<file path="src/rtl/phy_tx_lane_sched.sv">
// Two-lane transmit scheduler. Buffers 32-bit words in a small FIFO, runs
// the COM training sequence after reset or retrain, then hands out up to two
// words per 4-cycle frame so both lanes always start a word together.
//
// state | meaning
// ------+---------------------------------------------------------------
// INIT  | sending COM frames; init_cnt counts frames already loaded
// RUN   | link trained; each frame start pops up to two words
module phy_tx_lane_sched #(
  parameter int unsigned DEPTH       = 4,
  parameter int unsigned INIT_FRAMES = 4,
  parameter logic [7:0]  COM         = 8'hBC,
  parameter logic [7:0]  IDL         = 8'h7C
) (
  input  logic        clk,
  input  logic        reset,
  input  logic [31:0] data_in,
  input  logic        valid_in,
  input  logic        retrain,
  output logic        ready,
  output logic [7:0]  lane0_out,
  output logic [7:0]  lane1_out,
  output logic        lane0_valid,
  output logic        lane1_valid,
  output logic        active
);

  localparam int unsigned AW = (DEPTH > 1) ? $clog2(DEPTH) : 1;
  localparam int unsigned CW = AW + 1;
  localparam int unsigned IW = $clog2(INIT_FRAMES + 1);

  localparam logic [IW-1:0] INIT_DONE = IW'(INIT_FRAMES);
  localparam logic [CW-1:0] FULL_CNT  = CW'(DEPTH);
  localparam logic [31:0]   COM_WORD  = {4{COM}};
  localparam logic [31:0]   IDL_WORD  = {4{IDL}};

  typedef enum logic {
    ST_INIT = 1'b0,
    ST_RUN  = 1'b1
  } state_e;

  // Frame timing and FSM registers
  logic [1:0]    bc_q;
  state_e        state_q, state_d;
  logic [IW-1:0] init_cnt_q, init_cnt_d;
  logic          pend_q, pend_d;

  // Lane shift registers: the byte on the wire is always the top byte
  logic [31:0]   sh0_q, sh0_d;
  logic [31:0]   sh1_q, sh1_d;
  logic          v0_q, v0_d;
  logic          v1_q, v1_d;

  // Word FIFO
  logic [31:0]   mem_q [DEPTH];
  logic [AW-1:0] wr_ptr_q, wr_ptr_d;
  logic [AW-1:0] rd_ptr_q, rd_ptr_d;
  logic [AW-1:0] rd_ptr_nxt;
  logic [CW-1:0] count_q, count_d;

  logic          frame_start;
  logic          push;
  logic          load_run;
  logic [1:0]    n_pop;

  assign frame_start = (bc_q == 2'd3);
  assign active      = (state_q == ST_RUN);
  assign ready       = active && !pend_q && (count_q < FULL_CNT);
  assign push        = valid_in && ready;
  assign rd_ptr_nxt  = rd_ptr_q + AW'(1);

  assign lane0_out   = sh0_q[31:24];
  assign lane1_out   = sh1_q[31:24];
  assign lane0_valid = v0_q;
  assign lane1_valid = v1_q;

  // Next-state: FSM transitions, frame loading, FIFO pointer arithmetic.
  // INIT leaves on the frame start after its last COM frame; that same
  // edge loads the first RUN frame, so active/ready rise exactly as the
  // last COM byte finishes.
  always_comb begin
    state_d    = state_q;
    init_cnt_d = init_cnt_q;
    pend_d     = pend_q;
    sh0_d      = {sh0_q[23:0], 8'h00};
    sh1_d      = {sh1_q[23:0], 8'h00};
    v0_d       = v0_q;
    v1_d       = v1_q;
    load_run   = 1'b0;
    n_pop      = 2'd0;

    if (state_q == ST_RUN && retrain) begin
      pend_d = 1'b1;
    end

    if (frame_start) begin
      if (state_q == ST_INIT) begin
        if (init_cnt_q == INIT_DONE) begin
          init_cnt_d = '0;
          state_d    = ST_RUN;
          load_run   = 1'b1;
        end else begin
          sh0_d      = COM_WORD;
          sh1_d      = COM_WORD;
          v0_d       = 1'b0;
          v1_d       = 1'b0;
          init_cnt_d = init_cnt_q + IW'(1);
        end
      end else begin
        if (pend_q) begin
          // This COM frame is the first of the retrain sequence.
          pend_d     = 1'b0;
          sh0_d      = COM_WORD;
          sh1_d      = COM_WORD;
          v0_d       = 1'b0;
          v1_d       = 1'b0;
          init_cnt_d = IW'(1);
          state_d    = ST_INIT;
        end else begin
          load_run = 1'b1;
        end
      end
    end

    if (load_run) begin
      // Occupancy before the edge; a word pushed now waits for the next frame.
      if (count_q >= CW'(2)) begin
        n_pop = 2'd2;
      end else begin
        n_pop = count_q[1:0];
      end
      case (n_pop)
        2'd2: begin
          sh0_d = mem_q[rd_ptr_q];
          sh1_d = mem_q[rd_ptr_nxt];
          v0_d  = 1'b1;
          v1_d  = 1'b1;
        end
        2'd1: begin
          sh0_d = mem_q[rd_ptr_q];
          sh1_d = IDL_WORD;
          v0_d  = 1'b1;
          v1_d  = 1'b0;
        end
        default: begin
          sh0_d = IDL_WORD;
          sh1_d = IDL_WORD;
          v0_d  = 1'b0;
          v1_d  = 1'b0;
        end
      endcase
    end

    wr_ptr_d = wr_ptr_q + AW'(push);
    rd_ptr_d = rd_ptr_q + AW'(n_pop);
    count_d  = count_q + CW'(push) - CW'(n_pop);
  end

  // Control, lane and FIFO-pointer registers; reset forces outputs to 00/0
  always_ff @(posedge clk or negedge reset) begin
    if (!reset) begin
      bc_q       <= 2'd3;
      state_q    <= ST_INIT;
      init_cnt_q <= '0;
      pend_q     <= 1'b0;
      sh0_q      <= '0;
      sh1_q      <= '0;
      v0_q       <= 1'b0;
      v1_q       <= 1'b0;
      wr_ptr_q   <= '0;
      rd_ptr_q   <= '0;
      count_q    <= '0;
    end else begin
      bc_q       <= bc_q + 2'd1;
      state_q    <= state_d;
      init_cnt_q <= init_cnt_d;
      pend_q     <= pend_d;
      sh0_q      <= sh0_d;
      sh1_q      <= sh1_d;
      v0_q       <= v0_d;
      v1_q       <= v1_d;
      wr_ptr_q   <= wr_ptr_d;
      rd_ptr_q   <= rd_ptr_d;
      count_q    <= count_d;
    end
  end

  // FIFO storage; contents are meaningless once count is reset
  always_ff @(posedge clk) begin
    if (push) begin
      mem_q[wr_ptr_q] <= data_in;
    end
  end

endmodule

</file>
<file path="config.mk">
export PLATFORM = ihp-sg13g2
export DESIGN_NAME = phy_tx_lane_sched
export DESIGN_NICKNAME = d
export VERILOG_FILES = /design/src/rtl/phy_tx_lane_sched.sv
export SDC_FILE = /design/constraint.sdc
export NUM_CORES = 1
export LEC_CHECK = 0
export ABC_AREA = 1
export CORE_ASPECT_RATIO = 0.8
export CORE_MARGIN = 20
export CORE_UTILIZATION = 45
export CTS_CLUSTER_SIZE = 7
export DETAILED_ROUTE_END_ITERATION = 16
export DONT_BUFFER_PORTS = 1
export GPL_TIMING_DRIVEN = 1
export MAX_ROUTING_LAYER = Metal4
export PLACE_DENSITY = 0.67
export SKIP_LAST_GASP = 1
export SYNTH_ARGS = -nofsm -noshare
export SYNTH_HDL_FRONTEND = slang
export SYNTH_SLANG_ARGS = --single-unit
</file>
<file path="constraint.sdc">
create_clock -name clk -period 1.15 [get_ports clk]
set_clock_uncertainty 0.15 [all_clocks]
set_input_delay 0.0575 -clock clk [delete_from_list [all_inputs] [get_ports clk]]
set_output_delay 0.0575 -clock clk [all_outputs]
set_load 0.005 [all_outputs]
</file>
==> results of run 1 <==
-- cells by family (layout without fill, tap and decap cells) --
family	Yosys count	in the layout	synth area share, %
DFF	208	208	56.4
AOI/OAI and AO/OA	383	383	20.4
xor gates and xnor gates	7	7	0.562
and+or+nand+nor	301	301	12.7
other	1	128	0.0401
buffers and inverters	232	449	9.99
-- power by group through the flow --
stage               logic (mW)  clock network, mW  registers [mW]
floorplan                 1.47                  0            11.0
global placement          2.33                  0            11.1
detailed placement        2.40                  0            11.1
CTS                       2.69               6.93            11.0
global route              3.32               7.21            11.1
finish                    3.04               6.89            11.1
-- stage by stage --
stage	total power, mW	hold slack (ns)
global placement	13.4	0.0262
CTS	20.7	-0.272
floorplan	12.4	0.00451
finish	21.0	-0.276
global route	21.6	-0.277
detailed placement	13.5	0.0433
-- worst paths after layout --
kind | start | to | depth (start not counted)
worst min-delay path | reset | sh0_q[30]$_DFF_PN0_ | 0
worst min register to register | sh0_q[6]$_DFF_PN0_ | sh0_q[14]$_DFF_PN0_ | 2
worst max register to register | active$_DFFE_PN0P_ | mem_q[1][0]$_DFFE_PP_ | 11
max in group asynchronous | reset | sh1_q[30]$_DFF_PN0_ | 0
min in group clk | sh0_q[6]$_DFF_PN0_ | sh0_q[14]$_DFF_PN0_ | 2
worst max-delay path | active$_DFFE_PN0P_ | mem_q[1][0]$_DFFE_PP_ | 11
-- layout make-up --
cell class / count / share of cell area, %
clock buffers: 43 / 6.82
inverters: 140 / 3.23
repair buffers: 265 / 19.1
flip-flops and latches: 208 / 41.4
clock inverters: 1 / 0.0295
multi-input cells: 691 / 25.6
tie cells: 128 / 3.77
-- layer usage --
metal   GRT usage (%)  wire [µm]  vias to the layer above  part of all wire, %
Metal2           19.0      19200                     3814                   51
Metal3           14.2      17600                      213                   46
Metal4          0.179       1200                        0                  3.2
Metal5              -          0                        -                    0
Metal1              -          -                     4459                    -
-- sequential cells by signal, indices dropped and copies added (netlist names) --
register,flops
mem_q,128
sh0_q,32
sh1_q,32
count_q,3
init_cnt_q,3
bc_q,2
rd_ptr_q,2
wr_ptr_q,2
active,1
lane0_valid,1
lane1_valid,1
pend_q,1
-- worst max-delay path, stage by stage (launching register included) --
cell and delay [ns]:
dfrbpq_2 0.20, inv_4 0.03, nor2_2 0.07, inv_2 0.04, nor2_2 0.06, nand2_2 0.09
nor2_2 0.10, nand2_2 0.09, buf_4 0.10, buf_8 0.08, buf_4 0.08, o21ai_1 0.11
-- repair_timing --
action | CTS | global route
setup buffers | 20 | 21
hold buffers | 33 | 1
hold endpoints to repair | 212 | 77
endpoints found under the setup margin | 200 | 202
pin swaps | 21 | 40
resized for setup | 93 | 121
-- Yosys cell counts --
library cell,instances
nor2b_1,2
a22oi_1,61
nand3_1,13
buf_2,10
xnor2_1,6
a21oi_2,1
inv_4,1
and3_1,3
nor2_1,31
buf_4,18
nand2b_1,15
nand2_1,227
inv_1,134
buf_1,51
and2_1,1
a221oi_1,14
tiehi,1
inv_2,5
a21oi_1,85
buf_8,13
xor2_1,1
o21ai_1,216
dfrbpq_1,208
nand2_2,4
nor2_2,5
a21o_1,6
==> results.toml, run 1 <==
[status]
status = "finished, violations left"
violations = "negative hold slack, negative setup slack"

[placed_design]
placed_cells = 1360
pre_cts_ws_ns = -0.369
gp_congestion = 0.595
numPortBuffers = 0
dp_hpwl_mm = 27.0
placed_area_um2 = 20200

[power]
internal_power_mw = 16.8
clkPwrFrac_pct = 32.8
seqPwrFrac_pct = 52.7
switching_share_pct = 20.0
power.density_nw_per_um2 = 853
pwr-share-comb_pct = 14.5
max-vdd-ir-drop_mv = 28.6
leakagePower_nw = 1120
p_sw_mw = 4.21

[die]
chipHeight_um = 219
pin_count = 56
die_w_um = 264
num_rows = 46
die_area_um2 = 57900
core-area_um2 = 38900
taps = 0
start_util_pct = 46.5

[layout]
multi_input_area_um2 = 6310
design_area_um2 = 24600
regArea_um2 = 10200
antennaDiodeCount = 0
nNetsFinal = 1509
post-route-util_pct = 63.3
layout.cells.non_filler = 1476
area_growth_pct = 36.1
final_cell_mix = "o21ai_1 (216), dfrbpq_1 (204), nand2_1 (188)"
n_fill_cell = 1809
drive_gt1_share_pct = 18.4
final_common_cell = "o21ai_1"

[clock_tree]
cts.sinks = 208
h-tree-depth = 3
cts_root_buf = "buf_8"
cts_buffers = 39
clkLatencyLatePin_ns = 0.29
path_clk_slew_ns = 0.02
clock_path_buffers = 3
cts_tree = "done"

[grt]
grt_pass1_wl_mm = 56.4
grt_pass1_vias = 8506
antenna_found_initial = 0
grt_overflow = 0
grt_max_degree = 81
track_usage_pct = 11.4

[yosys]
ys_warn_count = 1
netlist_instances = 1132
ys_seq_elements = 208
ys_top_cells_by_area = "dfrbpq_1 (56%), o21ai_1 (11%), nand2_1 (9.1%)"
synth_cell_type_count = 26
yosysTopAreaCellShare_pct = 56.4
syn_area_um2 = 18100
seq_area_frac_synth_pct = 56.4
synth.avg_cell_area_um2 = 16.0
synth_top_area_cell = "dfrbpq_1"

[drt]
vias = 8486
drc = 0
dr.first_iter.drc_count = 341
dr.pass1.iters = 4
via_per_inst = 5.75
drt-total-wl_mm = 38.0
ant_nets = 0
wl_per_cell_um = 25.7

[timing]
drv_fanout = 0
fin_setup_tns_ns = -22.46
tightest_slew_ns = 0.206
rsz0062_at_grt = "true"
hold_viol = 80
min_period_over_period_pct = 118
slew_headroom_pct = 91.8
layout_setup_ws_ns = -0.201
min_period_ns = 1.35
setup_viol_count_final = 192
max_freq_ghz = 0.740
hold_slack_ns = -0.276
slew_viol_final = 0

[min_path]
hold_class = "primary input to asynchronous set/reset pin"

[critical_path]
crit_fanout = 6
worstPathArrival_ns = 1.35
worstPathRequired_ns = 1.15
reg2reg_setup_slack_ns = -0.20
worstSetupStartpointType = "flop"
critPathKind = "flop to flop"
cp-end-kind = "flop"

[run]
cap_violations = 0
Power figures use the tool's default switching activity.
==> inputs of run 2 (changes only) <==
Settings changed: CORE_MARGIN 20 to not set, PLACE_DENSITY 0.67 to 0.64.
Clock period 1.15 ns to 1.6 ns, I/O delays scaled along.
==> results.toml, run 2 (synthesis gave the netlist of run 1 again) <==
[timing]
drv_fanout = 1
max_freq_ghz = 0.671
min_period_ns = 1.49
slew_headroom_pct = 86.5
slew_viol_final = 0
min_period_over_period_pct = 93.2
setup_viol_count_final = 0
fin_setup_tns_ns = 0
tightest_slew_ns = 0.338
hold_viol = 0
layout_setup_ws_ns = 0.109
rsz0062_at_grt = "false"

[placed_design]
dp_hpwl_mm = 26.2
pre_cts_ws_ns = 0.0825
numPortBuffers = 0
placed_area_um2 = 19000
gp_congestion = 0.574

[grt]
antenna_found_initial = 0
grt_max_degree = 81
grt_pass1_vias = 8236
track_usage_pct = 11.6
grt_pass1_wl_mm = 54.6
grt_overflow = 0

[power]
pwr-share-comb_pct = 10.8
switching_share_pct = 19.9
internal_power_mw = 11.5
leakagePower_nw = 1280
max-vdd-ir-drop_mv = 25.3
power_mw = 14.4
power.density_nw_per_um2 = 676
seqPwrFrac_pct = 55.0
p_sw_mw = 2.87
clkPwrFrac_pct = 34.2

[die]
pin_count = 56
num_rows = 47
taps = 0
chipHeight_um = 214
die_w_um = 259
start_util_pct = 45.5
core-area_um2 = 39700
die_area_um2 = 55500

[layout]
nNetsFinal = 1415
drive_gt1_share_pct = 6.30
largestRegisters = "mem_q x128, sh0_q x32, sh1_q x32"
top_register = "mem_q"
final_common_cell = "nand2_1"
largest_reg_flops = 128
area_growth_pct = 17.9
post-route-util_pct = 53.7
design_area_um2 = 21300
final_cell_mix = "nand2_1 (227), o21ai_1 (216), dfrbpq_1 (208)"
antennaDiodeCount = 0

[critical_path]
reg2reg_depth = 8
crit_fanout = 8
worstSetupStartpointType = "flop"
worstPathRequired_ns = 1.59
cp-end-kind = "flop"
critPathKind = "flop to flop"
worstPathArrival_ns = 1.48

[clock_tree]
h-tree-depth = 3
cts_buffers = 39
cts.sinks = 208
cts_tree = "done"
clkLatencyLatePin_ns = 0.29
cts_root_buf = "buf_8"
clock_path_buffers = 3
post-cts-setup-buffers = 0
path_clk_slew_ns = 0.03

[drt]
vias = 8149
ant_nets = 0
wl_per_cell_um = 25.5
drt-total-wl_mm = 35.2
dr.pass1.iters = 4
wl_metal3_mm = 17.2
wl_metal2_mm = 17.2
via_per_inst = 5.91
drc = 0
dr.first_iter.drc_count = 401
metal4WireLength_um = 792

[status]
status = "finished, violations left"
violations = "max-fanout violations"

[run]
cap_violations = 0

[min_path]
hold_class = "flop to flop"
hold_path_depth = 2
## run 2: cell count changes in the layout (fill, tap and decap cells not counted), moves of 13 or more
cell and delta:
buf_4 -17, buf_8 -55, nand2_2 -39, buf_16 -34
buf_1 +22, nand2_1 +39, a21oi_2 -13, buf_2 -13
a21oi_1 +13
## run 2: layer usage
layer / share of wire [%] / GRT usage [%] / up-vias
Metal1: - / - / 4269
Metal3: 49 / 14.9 / 144
Metal2: 49 / 19.0 / 3736
Metal4: 2.3 / 0.0313 / 0
Metal5: 0 / - / -
## run 2: repair_timing
action / in CTS / in global routing
resized for setup: 0 / 4
endpoints found under the setup margin: 0 / 15
hold buffers: 34 / 2
endpoints found under the hold margin: 214 / 80
## run 2: power groups by stage
stage / sequential, mW / clock, mW / combinational (mW)
final: 7.92 / 4.93 / 1.56
after global routing: 7.96 / 5.16 / 1.74
after CTS: 7.92 / 4.96 / 1.51
after detailed placement: 7.97 / 0 / 1.45
after global placement: 7.96 / 0 / 1.41
after floorplan: 7.87 / 0 / 1.05
## run 2: layout make-up
type                       count  area (µm²)
tie                          128         929
multi-input combinational    691        6080
inverter                     140         777
clock inverter                 1        7.26
timing repair buffer         171        1680
sequential                   208       10200
clock buffer                  41        1660
fill                        2194       18400
## run 2: through the flow
| step | cells | hold WS [ns] |
|---|---|---|
| 2_1_floorplan | 1259 | 0.0270 |
| 3_3_place_gp | 1302 | 0.0680 |
| 3_5_place_dp | 1302 | 0.0575 |
| 4_1_cts | 1378 | -0.254 |
| 5_1_grt | 1380 | 0.123 |
| 6_report | 1380 | 0.122 |
## run 2: worst paths after layout
| check | slack, ns | from | endpoint |
|---|---|---|---|
| max in group asynchronous | 0.88 | reset | sh1_q[27]$_DFF_PN0_ |
| setup / recovery | 0.11 | active$_DFFE_PN0P_ | sh0_q[1]$_DFF_PN0_ |
| hold / removal | 0.12 | sh0_q[14]$_DFF_PN0_ | sh0_q[22]$_DFF_PN0_ |
| hold reg to reg | 0.12 | sh0_q[14]$_DFF_PN0_ | sh0_q[22]$_DFF_PN0_ |
| min in group asynchronous | 0.35 | reset | sh1_q[30]$_DFF_PN0_ |
| setup reg to reg | 0.11 | active$_DFFE_PN0P_ | sh0_q[1]$_DFF_PN0_ |
## run 2: critical path, cell delays in order, from the launching register on
cell and delay (ns):
dfrbpq_1 0.19, buf_1 0.10, nor2_1 0.07, nand2_1 0.10, a21oi_2 0.13, nand2_1 0.10
buf_1 0.22, buf_1 0.15, a221oi_1 0.12
==> inputs of run 3 (changes only) <==
Settings changed: CORE_UTILIZATION 45 to 55, PLACE_DENSITY 0.64 to 0.76.
==> results.toml, run 3 (synthesis gave the netlist of run 1 again) <==
[min_path]
hp-start = "sh0_q[0]$_DFF_PN0_"
hold_class = "flop to flop"

[drt]
dr.pass1.iters = 4
drc = 0
ant_nets = 0
drt-total-wl_mm = 33.7
via_per_inst = 5.92
wl_per_cell_um = 24.6
dr.first_iter.drc_count = 492
vias = 8125

[timing]
min_period_ns = 1.48
hold_viol = 0
min_period_over_period_pct = 92.6
max_freq_ghz = 0.675
rsz0062_at_grt = "true"
drv_fanout = 1
tightest_slew_ns = 0.324
slew_viol_final = 0
setup_viol_count_final = 0
slew_headroom_pct = 87.1

[layout]
n_fill_cell = 1500
largestRegisters = "mem_q x128, sh0_q x32, sh1_q x32"
antennaDiodeCount = 0
drive_gt1_share_pct = 6.48
nNetsFinal = 1408
design_area_um2 = 21300
final_cell_mix = "nand2_1 (225), o21ai_1 (216), dfrbpq_1 (208)"
largest_reg_flops = 128
top_register = "mem_q"
post-route-util_pct = 66.3
final_common_cell = "nand2_1"
area_growth_pct = 17.7

[run]
cap_violations = 0

[die]
pin_count = 56
start_util_pct = 56.4
core-area_um2 = 32100
num_rows = 42
die_w_um = 238
die_area_um2 = 46900
chipHeight_um = 197
taps = 0

[critical_path]
crit_chain = "buf_1 > nor2_1 > nand2_1 > a21oi_2 > nand2_2 > buf_1 > buf_1 > o21ai_1"
critPathKind = "flop to flop"
slowest_delay_ns = 0.20
reg2reg_from = "active$_DFFE_PN0P_"
worstPathArrival_ns = 1.47
worstSetupStartpointType = "flop"
crit_family = "buffers and inverters"
crit_top_cell = "buf_1"
cpMaxStageDelayCell = "buf_1"
cp-end-kind = "flop"
worstPathRequired_ns = 1.59
crit_fanout = 6
startpoint = "active$_DFFE_PN0P_"
crit_buf_inv = 3

[grt]
grt_overflow = 0
antenna_found_initial = 0
track_usage_pct = 13.2
grt_pass1_wl_mm = 53.8
grt_pass1_vias = 8404
grt_max_degree = 81

[power]
clkPwrFrac_pct = 34.1
max-vdd-ir-drop_mv = 9.12
seqPwrFrac_pct = 55.2
leakagePower_nw = 821
internal_power_mw = 11.5
switching_share_pct = 19.6
power.density_nw_per_um2 = 674
p_sw_mw = 2.82
power_mw = 14.3
pwr-share-comb_pct = 10.6

[clock_tree]
cts_buffers = 39
cts_tree = "done"
path_clk_slew_ns = 0.02
clkLatencyLatePin_ns = 0.30
cts.sinks = 208
clock_path_buffers = 3
h-tree-depth = 3
cts_root_buf = "buf_8"
post-cts-setup-buffers = 0

[placed_design]
gp_congestion = 0.603
dp_hpwl_mm = 25.1
placed_area_um2 = 19000
numPortBuffers = 0

[status]
status = "finished, violations left"
violations = "max-fanout violations"
run 3: cell types whose count changed in the layout (fill, tap and decap cells not counted), sizes merged:
cell	before	now
buf	177	170
run 3: power groups by stage:
stage | Clock (mW) | Sequential, mW | Combinational (mW)
floorplan | 0 | 7.87 | 1.05
global placement | 0 | 7.96 | 1.35
detailed placement | 0 | 7.97 | 1.40
CTS | 4.93 | 7.92 | 1.47
global route | 5.12 | 7.96 | 1.71
finish | 4.89 | 7.92 | 1.53
run 3: layer usage:
layer	up-vias	GRT usage [%]	wire [µm]
Metal1	4245	-	-
Metal2	3638	22.7	16400
Metal3	242	16.0	15900
Metal4	0	0.131	1450
Metal5	-	-	0
run 3: repair_timing:
action,in CTS,in global routing
gates resized for setup,0,11
hold buffers,34,2
setup endpoints to repair,0,40
hold endpoints to repair,214,80
run 3: final cells by class:
cell class	count	area, µm²	share of cell area, %
Sequential cell	208	10200	47.9
Multi-Input combinational cell	691	6090	28.6
Clock buffer	41	1660	7.82
Timing Repair Buffer	164	1620	7.63
Tie cell	128	929	4.37
Inverter	140	777	3.65
Clock inverter	1	7.26	0.0341
run 3: per-stage QoR:
stage / setup TNS (ns) / hold WS [ns] / worst slack, ns / cells
floorplan: 0 / 0.0270 / 0.372 / 1259
finish: 0 / 0.125 / 0.119 / 1373
CTS: 0 / -0.251 / 0.0554 / 1371
detailed placement: 0 / 0.0592 / 0.0719 / 1295
global placement: 0 / 0.0649 / 0.188 / 1295
global route: -0.0280 / 0.128 / -0.0195 / 1373
run 3: path summary, 6_finish.rpt:
kind	end	slack, ns	cells past startpoint
setup / recovery	sh1_q[9]$_DFF_PN0_	0.12	8
max in group asynchronous	sh0_q[28]$_DFF_PN0_	0.87	2
hold / removal	sh0_q[8]$_DFF_PN0_	0.12	2
min in group asynchronous	sh1_q[30]$_DFF_PN0_	0.36	2
hold reg to reg	sh0_q[8]$_DFF_PN0_	0.12	2
setup reg to reg	sh1_q[9]$_DFF_PN0_	0.12	8
run 3: worst min-delay path, stage by stage, from the launching register on:
cell      delay [ns]
dfrbpq_1        0.16
nand2_1         0.04
o21ai_1         0.04
